**src/rtl/instruction_fetch_unit.sv**
```systemverilog
// IF stage plus IF/ID register: owns the PC, runs the instruction-memory read handshake,
// and applies stalls and redirects. A memory request that has been accepted always completes.
module instruction_fetch_unit #(
  parameter logic [31:0] RESET_PC  = 32'h0000_0000,
  parameter logic [31:0] NOP_INSTR = 32'h0000_0013
) (
  input  logic        clk,
  input  logic        rst_n,
  output logic [31:0] imem_addr,
  output logic        imem_read,
  input  logic [31:0] imem_readdata,
  input  logic        imem_busywait,
  input  logic        stall,
  input  logic        branch_taken,
  input  logic [31:0] branch_target,
  output logic [31:0] if_id_pc,
  output logic [31:0] if_id_pc4,
  output logic [31:0] if_id_instr,
  output logic        if_id_valid
);

  typedef enum logic [1:0] {FETCH, DRAIN, HOLD} state_t;

  state_t      state, state_nxt;
  logic [31:0] pc, pc_nxt;
  logic [31:0] pend, pend_nxt;
  logic [31:0] hold_pc, hold_pc_nxt;
  logic [31:0] hold_instr, hold_instr_nxt;
  logic [31:0] id_pc_nxt, id_pc4_nxt, id_instr_nxt;
  logic        id_valid_nxt;

  // During DRAIN the PC is left untouched, so it still carries the in-flight address.
  assign imem_addr = pc;
  assign imem_read = rst_n && (state != HOLD);

  always_ff @(posedge clk or negedge rst_n) begin
    if (!rst_n) begin
      state <= FETCH;
    end else begin
      state <= state_nxt;
    end
  end

  always_comb begin
    state_nxt      = state;
    pc_nxt         = pc;
    pend_nxt       = pend;
    hold_pc_nxt    = hold_pc;
    hold_instr_nxt = hold_instr;
    id_pc_nxt      = if_id_pc;
    id_pc4_nxt     = if_id_pc4;
    id_instr_nxt   = if_id_instr;
    id_valid_nxt   = if_id_valid;
    case (state)
      FETCH: begin
        if (branch_taken) begin
          id_instr_nxt = NOP_INSTR;
          id_valid_nxt = 1'b0;
          if (!imem_busywait) begin
            pc_nxt = branch_target;
          end else begin
            pend_nxt  = branch_target;
            state_nxt = DRAIN;
          end
        end else if (stall) begin
          if (!imem_busywait) begin
            hold_pc_nxt    = pc;
            hold_instr_nxt = imem_readdata;
            pc_nxt         = pc + 32'd4;
            state_nxt      = HOLD;
          end
        end else if (!imem_busywait) begin
          id_pc_nxt    = pc;
          id_pc4_nxt   = pc + 32'd4;
          id_instr_nxt = imem_readdata;
          id_valid_nxt = 1'b1;
          pc_nxt       = pc + 32'd4;
        end else begin
          id_instr_nxt = NOP_INSTR;
          id_valid_nxt = 1'b0;
        end
      end
      DRAIN: begin
        id_instr_nxt = NOP_INSTR;
        id_valid_nxt = 1'b0;
        if (!imem_busywait) begin
          pc_nxt    = branch_taken ? branch_target : pend;
          state_nxt = FETCH;
        end else if (branch_taken) begin
          pend_nxt = branch_target;
        end
      end
      HOLD: begin
        if (branch_taken) begin
          id_instr_nxt = NOP_INSTR;
          id_valid_nxt = 1'b0;
          pc_nxt       = branch_target;
          state_nxt    = FETCH;
        end else if (!stall) begin
          id_pc_nxt    = hold_pc;
          id_pc4_nxt   = hold_pc + 32'd4;
          id_instr_nxt = hold_instr;
          id_valid_nxt = 1'b1;
          state_nxt    = FETCH;
        end
      end
      default: state_nxt = FETCH;
    endcase
  end

  always_ff @(posedge clk or negedge rst_n) begin
    if (!rst_n) begin
      pc          <= RESET_PC;
      pend        <= 32'd0;
      hold_pc     <= 32'd0;
      hold_instr  <= 32'd0;
      if_id_pc    <= 32'd0;
      if_id_pc4   <= 32'd0;
      if_id_instr <= NOP_INSTR;
      if_id_valid <= 1'b0;
    end else begin
      pc          <= pc_nxt;
      pend        <= pend_nxt;
      hold_pc     <= hold_pc_nxt;
      hold_instr  <= hold_instr_nxt;
      if_id_pc    <= id_pc_nxt;
      if_id_pc4   <= id_pc4_nxt;
      if_id_instr <= id_instr_nxt;
      if_id_valid <= id_valid_nxt;
    end
  end

endmodule

```
**config.mk**
```make
export PLATFORM = asap7
export DESIGN_NAME = instruction_fetch_unit
export DESIGN_NICKNAME = d
export VERILOG_FILES = /design/src/rtl/instruction_fetch_unit.sv
export SDC_FILE = /design/constraint.sdc
export NUM_CORES = 1
export LEC_CHECK = 0
export BUFFER_PORTS_ARGS = -buffer_cell BUFx2_ASAP7_75t_R
export CAP_MARGIN = 20
export CORE_MARGIN = 3
export CORE_UTILIZATION = 40
export CORNER = BC
export CTS_CLUSTER_SIZE = 10
export DETAILED_ROUTE_END_ITERATION = 12
export PLACE_DENSITY = 0.71
export SYNTH_ARGS = -nofsm -noshare
export SYNTH_HDL_FRONTEND = slang
export SYNTH_SLANG_ARGS = --single-unit
```
**constraint.sdc**
```tcl
# times in ps, capacitances in fF
create_clock -name clk -period 360 [get_ports clk]
set_input_delay 36 -clock clk [delete_from_list [all_inputs] [get_ports clk]]
set_output_delay 36 -clock clk [all_outputs]
set_load 5 [all_outputs]
```
==> impl_results.md, run 1 <==
* Outcome: finished, final reports clean
* Global route overflow at 0
* Max_cap viols at 0
* VDD IR max at 0.007753 V
* Post-synth cell types at 36
* Worst slew pin tran at 212.8 ps
* DR vias/cell at 7.475
* Critical path startpoint category: flip-flop
* Post-DP HPWL at 3.747 mm
* Placement Setup Slack at 88.34 ps
* Static Leak at 114.1 nW
* Register bit total from synthesis at 225
* Core Footprint at 451.5 um2
* CTS tree: built
* Final Critical Period at 299.7 ps
* Clock Latency Late Sink at 75 ps
* Hold Violations, Final at 0
* Starting Density at 40.84%
* Worst Path Required at 324 ps
* Final wirelength at 5.147 mm
* Initial DRC count at 428
* GRT M2 Usage at 17.11%
* Register area share after synthesis at 46.25%
* PD cells at 16020 mW/mm2
* Gr usage total at 7.843%
* Htree depth at 1
* # fillers at 2277
* Postcts setup bufs at 0
* Most frequent cells in the layout: BUFx2 (332), DFFASRHQNx1 (225), TIEHIx1 (225)
* Die Span X at 27.47 um
* Cells after Synth at 1313
* DRC at 0
* Main flop type after synthesis: DFFASRHQNx1
* CP arrival at 264 ps
* Slew Viols, Final at 0
* Root Driver: BUFx8
* Post-layout net count at 1893
* Die Area at 754.7 um2
* GPL Wtd Cong at 0.5846
* Synth Warn # at 1
* Total CTS buffers at 26
* Tcrit/Tclk final at 83.26%
* Area Overhead vs Synth at 22.98%
* M3 Usage GRT at 16.13%
* Final Core Density at 50.23%
* Clock sink total at 225
* Final setup violation count at 0
* Number of global-route vias before repair at 13110
* RSZ-0062 raised after global routing: false
* Die Span Y at 27.47 um
* Worst min-delay path class: in -> reg
* Dpl cells at 1817
* Crit end category: primary output
* Max FO, Critical Path at 14
* # rows at 78
* Setup Total Neg Slack at 0 ps
* Post-Syn Area at 184.4 um2
* Final Skew at 9.548 ps
* Syn_area_per_cell at 0.1404 um2
* DR pass1 iterations at 4
* Total power at 0.003633 W
* # hold bufs at CTS at 134
* Rel. slew slack at 33.50%
* Post-route insts no fill at 1980
* First-pass GRT wire length at 7.687 mm
* WL/cell at 2.599 um
* Final worst slack at 60.26 ps
* Port bufs at 198
* Most common cell after layout, fill and taps aside: BUFx2
* Global route hottest layer: M2
* Critical path class: reg -> out
* Via Count at 14800
* M4 GRT Util at 2.597%
* N_diodes at 0
* Reg clk slew, reported paths at 9 ps
* Io pins at 199
* FFs w/ async S/R, synth at 100.0%
* Max Clk Rate at 3.336 GHz
* Layout cell share with drive strength beyond 1 at 36.40%
* Final ANT Viol Nets at 0
* Largest net degree at the start of global routing at 93
* CTS resizes at 0
* Max Buffers Root-to-Sink at 3
## critical path: stages (launching register included)
cell	delay, ps
DFFASRHQNx1	42
INVx1	36
NAND2x1	60
AND2x2	27
BUFx2	20
## cell type report
class                      count  area [um2]  share of cell area, %
tie                          225       9.842                  4.340
sequential                   225       85.29                  37.61
multi-input combinational    808       83.82                  36.96
clock inverter                 2      0.4666                 0.2057
tap                          156       4.549                  2.006
clock buffer                  26       7.902                  3.485
inverter                     180       7.873                  3.472
timing repair buffer         358       27.03                  11.92
## synth_stat cells (14+ instances only)
master / count / share of area [%]
AO221x1: 34 / 2.7
XOR2x2: 14 / 1.2
NAND2x1: 117 / 5.6
NOR2x1: 54 / 2.6
OAI21x1: 31 / 2.0
AND2x2: 51 / 2.4
AOI21x1: 16 / 1.0
BUFx2: 94 / 3.7
OA21x2: 85 / 4.7
DFFASRHQNx1: 225 / 46
INVx1: 180 / 4.3
XNOR2x2: 17 / 1.5
OR2x2: 17 / 0.81
AO21x1: 137 / 6.5
OR4x1: 26 / 1.4
OA211x2: 79 / 5.0
AND3x1: 22 / 1.0
OR3x1: 51 / 2.4
## worst paths after layout
| check | slack (ps) | startpoint | to | cells after the start |
|---|---|---|---|---|
| min in group asynchronous | 7 | rst_n | if_id_pc[27] | 4 |
| max in group asynchronous | 266 | rst_n | if_id_instr[23] | 4 |
| min reg2reg | 38 | if_id_instr[1] | if_id_instr[1] | 1 |
| max reg2reg | 75 | state[0] | if_id_pc[28] | 5 |
| min | 3 | imem_readdata[28] | if_id_instr[28] | 4 |
| max | 60 | state[1] | imem_read | 4 |
## registers in the layout (all words and copies together) (netlist names)
| name | count |
|---|---|
| hold_instr | 32 |
| hold_pc | 32 |
| if_id_instr | 32 |
| if_id_pc | 32 |
| if_id_pc4 | 30 |
| if_id_valid | 1 |
| imem_addr | 32 |
| pend | 32 |
| state | 2 |
## logic make-up after synthesis
logic type | synth area share [%]
simple gates | 17.07
buf+inv | 8.286
xor+xnor | 2.981
compound gates | 25.39
other cells | 0.02372
flops | 46.25
## power by group
| group | switching, W | internal (W) |
|---|---|---|
| Combinational | 0.000710 | 0.000565 |
| Sequential | 0.000208 | 0.00113 |
| Clock | 0.000392 | 0.000632 |
## per-layer routing
metal  vias to the layer above  part of all wire [%]  wire length [um]
M1                        5244                     -                 -
M2                        8224                    34              1741
M3                        1141                    49              2530
M4                         192                    12               624
M5                           0                   4.9               251
M6                           0                     0                 0
M7                           -                     0                 0
## metrics by stage
step,instance area [um2],hold slack [ps]
2_1_floorplan,194.2,10.21
3_3_place_gp,208.6,37.98
3_5_place_dp,208.6,38.07
4_1_cts,226.7,0.1497
5_1_grt,226.8,1.441
6_report,226.8,3.265
Note: power is estimated with default switching activity, not from simulation.
==> run 2: changes to the inputs <==
==> constraint.sdc (replaced) <==
# times in ps, capacitances in fF
create_clock -name clk -period 290 [get_ports clk]
set_input_delay 29 -clock clk [delete_from_list [all_inputs] [get_ports clk]]
set_output_delay 29 -clock clk [all_outputs]
set_load 5 [all_outputs]
==> impl_results.md, run 2 (synthesis gave the netlist of run 1 again) <==
* Slew Viols, Final at 0
* Max_cap viols at 0
* First-pass GRT wire length at 7.737 mm
* Rel. slew slack at 34.63%
* Critical R2R Launch: hold_pc[6]
* FF-to-FF End: if_id_pc4[26]
* Crit end category: flip-flop
* Total CTS buffers at 26
* Worst Reg-to-Reg Cells at 6
* Worst reg2reg setup slack at 20 ps
* Die Area at 754.7 um2
* Worst slew pin tran at 209.2 ps
* Clock Latency Late Sink at 72 ps
* Most common cell after layout, fill and taps aside: BUFx2
* Worst stage delay on the critical path at 55 ps
* M4 routed WL at 632 um
* Outcome: finished, final reports clean
* CTS tree: built
* Die Span Y at 27.47 um
* Global route overflow at 0
* Max Clk Rate at 3.709 GHz
* Worst-path cell chain: OR5x1 -> OR4x2 -> OR2x2 -> OR3x1 -> XOR2x2 -> OA21x2
* Design area at 231.1 um2
* Root Driver: BUFx8
* Gate power share at 36.1%
* Most frequent cells in the layout: BUFx2 (365), DFFASRHQNx1 (225), TIEHIx1 (225)
* Layout cell share with drive strength beyond 1 at 38.25%
* Final ANT Viol Nets at 0
* Htree depth at 1
* Final Skew at 7.639 ps
* Post-DP HPWL at 3.801 mm
* Final setup violation count at 0
* Power Internal at 0.002942 W
* Worst Path Required at 343 ps
* DR pass1 iterations at 4
* Net Sw Frac at 35.66%
* Placement Setup Slack at 26.99 ps
* Core Footprint at 451.5 um2
* Max Buffers Root-to-Sink at 3
* Port bufs at 198
* Setup Total Neg Slack at 0 ps
* Starting Density at 40.84%
* Part of the power in registers at 35.8%
* RSZ-0062 raised after global routing: false
* Io pins at 199
* Final Core Density at 51.19%
* Hold-critical path depth at 4
* Number of global-route vias before repair at 13390
* Initial DRC count at 481
* Tcrit/Tclk final at 92.97%
* DR vias/cell at 7.353
* Post-layout net count at 1946
* # fillers at 2275
* Final wirelength at 5.186 mm
* Critical path startpoint category: flip-flop
* M3 wire length at 2.549 mm
* Final worst slack at 20.39 ps
* P_sw at 0.001631 W
* M2 WL at 1.720 mm
* Static Leak at 117.4 nW
* Worst path slowest cell: OR5x1
* # rows at 78
* N_diodes at 0
* Hold Crit Start: branch_target[13]
* Hold Violations, Final at 0
* Placed instance area at 210.5 um2
* Final Critical Period at 269.6 ps
* Max FO, Critical Path at 8
* DRC at 0
* Critical path class: reg -> reg
* VDD IR max at 0.008767 V
* WHS at 3.315 ps
* Clock Power Share at 28.1%
* Area of the multi-input gates at 83.88 um2
* Reg clk slew, reported paths at 9 ps
* Gr usage total at 7.921%
* WL/cell at 2.551 um
* Die Span X at 27.47 um
* CP arrival at 322 ps
* Via Count at 14950
* Area Overhead vs Synth at 25.32%
* Worst min-delay path class: in -> reg
* Hold Crit Endpoint: pend[13]
* Register Area at 85.29 um2
* GPL Wtd Cong at 0.5848
* Clock sink total at 225
* PD cells at 19790 mW/mm2
* Largest net degree at the start of global routing at 74
## run 2: worst max-delay path by stage
stage	to	slack (ps)	start	cells past startpoint
3_3_place_gp	if_id_pc4[20]	28	hold_pc[6]	6
3_5_place_dp	if_id_pc4[20]	27	hold_pc[6]	6
5_1_grt	if_id_pc4[20]	15	hold_pc[6]	6
6_report	if_id_pc4[26]	20	hold_pc[6]	6
2_1_floorplan	if_id_pc4[20]	40	hold_pc[3]	7
4_1_cts	imem_read	5	state[1]	5
## run 2: cell type report
| class | count | area share (%) |
|---|---|---|
| clock inverters | 1 | 0.03785 |
| repair buffers | 411 | 13.57 |
| flip-flops and latches | 225 | 36.91 |
| tie cells | 225 | 4.258 |
| multi-input cells | 808 | 36.29 |
| clock buffers | 27 | 3.558 |
| inverters | 180 | 3.407 |
| well taps | 156 | 1.968 |
## run 2: power by group through the flow
stage               logic (W)  clock network, W  registers [W]
finish                0.00165           0.00128        0.00164
global route          0.00173           0.00133        0.00165
CTS                   0.00166           0.00129        0.00163
detailed placement    0.00159                 0        0.00165
global placement      0.00158                 0        0.00164
floorplan             0.00124                 0        0.00160
## run 2: metal layers
layer  GRT usage [%]  vias to the layer above
M1                 -                     5351
M2             17.14                     8198
M3             16.40                     1191
M4             2.224                      207
M5             2.707                        2
M6                 0                        0
M7                 0                        -
## run 2: per-stage QoR
step / std cells / power, W
after CTS: 2030 / 0.004588
after global placement: 1837 / 0.003222
final: 2033 / 0.004573
after floorplan: 1537 / 0.002836
after detailed placement: 1837 / 0.003238
after global routing: 2033 / 0.004713
## run 2: worst max-delay path, delay by kind of cell (launching register included)
| kind | cells | cell delay, ps |
|---|---|---|
| XOR/XNOR | 1 | 26 |
| AND/OR/NAND/NOR | 4 | 154 |
| AO/OA/AOI/OAI | 1 | 15 |
| flip-flops | 1 | 51 |
## run 2: repair_timing
item                                    CTS  global route
endpoints found under the hold margin   239             3
hold buffers                            165             3
gates resized for setup                   0             1
endpoints found under the setup margin    0             1
setup buffers                             0             0
==> run 3: changes to the inputs <==
--- a/config.mk
+++ b/config.mk
@@ -8,11 +8,11 @@
 export BUFFER_PORTS_ARGS = -buffer_cell BUFx2_ASAP7_75t_R
 export CAP_MARGIN = 20
 export CORE_MARGIN = 3
-export CORE_UTILIZATION = 40
+export CORE_UTILIZATION = 30
 export CORNER = BC
 export CTS_CLUSTER_SIZE = 10
 export DETAILED_ROUTE_END_ITERATION = 12
-export PLACE_DENSITY = 0.71
+export PLACE_DENSITY = 0.59
 export SYNTH_ARGS = -nofsm -noshare
 export SYNTH_HDL_FRONTEND = slang
 export SYNTH_SLANG_ARGS = --single-unit
==> impl_results.md, run 3 (synthesis gave the netlist of run 1 again) <==
* WL/cell at 2.714 um
* Number of global-route vias before repair at 13580
* Post-layout net count at 1963
* Slew Viols, Final at 0
* Tcrit/Tclk final at 92.99%
* Initial DRC count at 399
* Final Core Density at 38.82%
* # rows at 90
* VDD IR max at 0.005570 V
* Hold Violations, Final at 0
* Layout cell share with drive strength beyond 1 at 38.86%
* Final wirelength at 5.629 mm
* Max Buffers Root-to-Sink at 3
* Worst slew pin tran at 189.0 ps
* Register Area at 85.29 um2
* Rel. slew slack at 40.94%
* DRC at 0
* Io pins at 199
* Area of the multi-input gates at 83.89 um2
* Core Footprint at 601.0 um2
* Most common cell after layout, fill and taps aside: BUFx2
* Final setup violation count at 0
* Critical path class: reg -> reg
* Die Span X at 30.79 um
* PD cells at 19710 mW/mm2
* Max_cap viols at 0
* Die Span Y at 30.79 um
* Gr usage total at 6.853%
* Outcome: finished, final reports clean
* Die Area at 948.1 um2
* Worst min-delay path class: in -> reg
* Max FO, Critical Path at 8
* Final Skew at 8.888 ps
* Final Critical Period at 269.7 ps
* Worst Path Required at 349 ps
* Area Overhead vs Synth at 26.53%
* Setup Total Neg Slack at 0 ps
* Most frequent cells in the layout: BUFx2 (376), DFFASRHQNx1 (225), TIEHIx1 (225)
* # fillers at 3015
* Starting Density at 30.68%
* Clock sink total at 225
* Port bufs at 198
* Largest net degree at the start of global routing at 71
* Clock Latency Late Sink at 75 ps
* DR vias/cell at 7.285
* Root Driver: BUFx8
* RSZ-0062 raised after global routing: false
* Crit end category: flip-flop
* Critical path startpoint category: flip-flop
* Htree depth at 1
* Reg clk slew, reported paths at 9 ps
* Max Clk Rate at 3.708 GHz
* Post-DP HPWL at 4.135 mm
* GPL Wtd Cong at 0.5474
* Global route overflow at 0
* CP arrival at 328 ps
* Final ANT Viol Nets at 0
* Total CTS buffers at 26
* M4 routed WL at 681 um
* Postcts setup bufs at 0
* N_diodes at 0
* M2 WL at 1.950 mm
* DR pass1 iterations at 4
* Via Count at 15110
* First-pass GRT wire length at 8.267 mm
* M3 wire length at 2.724 mm
* CTS tree: built
* Static Leak at 118.6 nW
[run 3: path summary, 6_finish.rpt]
check / endpoint / slack, ps / cells after the start / start
worst max register to register: if_id_pc4[20] / 20 / 6 / hold_pc[6]
worst max-delay path: if_id_pc4[20] / 20 / 6 / hold_pc[6]
min in group asynchronous: if_id_instr[11] / 10 / 5 / rst_n
worst min register to register: if_id_instr[0] / 38 / 1 / if_id_instr[0]
max in group asynchronous: if_id_instr[4] / 144 / 6 / rst_n
worst min-delay path: imem_addr[24] / 4 / 4 / branch_target[24]
[run 3: timing repair]
| action | 4_1_cts | 5_1_grt |
|---|---|---|
| hold buffers | 179 | 0 |
| endpoints found under the hold margin | 313 | 0 |
| gates resized for setup | 0 | 1 |
| endpoints found under the setup margin | 0 | 1 |
[run 3: per-layer routing]
layer | up-vias | track usage [%]
M1 | 5385 | -
M2 | 8527 | 14.76
M3 | 987 | 13.85
M4 | 204 | 2.577
M5 | 6 | 2.172
M6 | 0 | 0
M7 | - | 0
[run 3: worst max-delay path, stage by stage, from the launching register on]
cell and delay [ps]:
DFFASRHQNx1 50, OR5x1 57, OR4x2 49, OR4x1 38
OR2x2 23, XOR2x1 8, OA222x2 26
[run 3: cell type report]
| type | instances | share of cell area, % |
|---|---|---|
| Sequential cell | 225 | 36.56 |
| Clock inverter | 2 | 0.2000 |
| Tap cell | 180 | 2.250 |
| Tie cell | 225 | 4.218 |
| Timing Repair Buffer | 428 | 14.06 |
| Inverter | 180 | 3.374 |
| Multi-Input combinational cell | 808 | 35.96 |
| Clock buffer | 26 | 3.387 |
[run 3: per-stage QoR]
step                instances  hold slack, ps  setup WS (ps)  instance area, um2  power [W]
CTS                      2074         0.09935         0.5258               233.3   0.004632
finish                   2074           3.702          20.33               233.3   0.004600
global route             2074          0.2378          13.68               233.3   0.004758
floorplan                1537           3.208          40.19               194.2   0.002836
detailed placement       1867           36.41          25.82               211.8   0.003265
global placement         1867           36.38          28.55               211.8   0.003256
[run 3: where the power goes]
| group | internal [W] | total (W) | leakage (nW) | switching, W |
|---|---|---|---|---|
| Combinational | 0.000748 | 0.00168 | 83.9 | 0.000934 |
| Sequential | 0.00140 | 0.00163 | 26.4 | 0.000235 |
| Clock | 0.000784 | 0.00128 | 8.23 | 0.000500 |
| Total | 0.00293 | 0.00460 | 119 | 0.00167 |
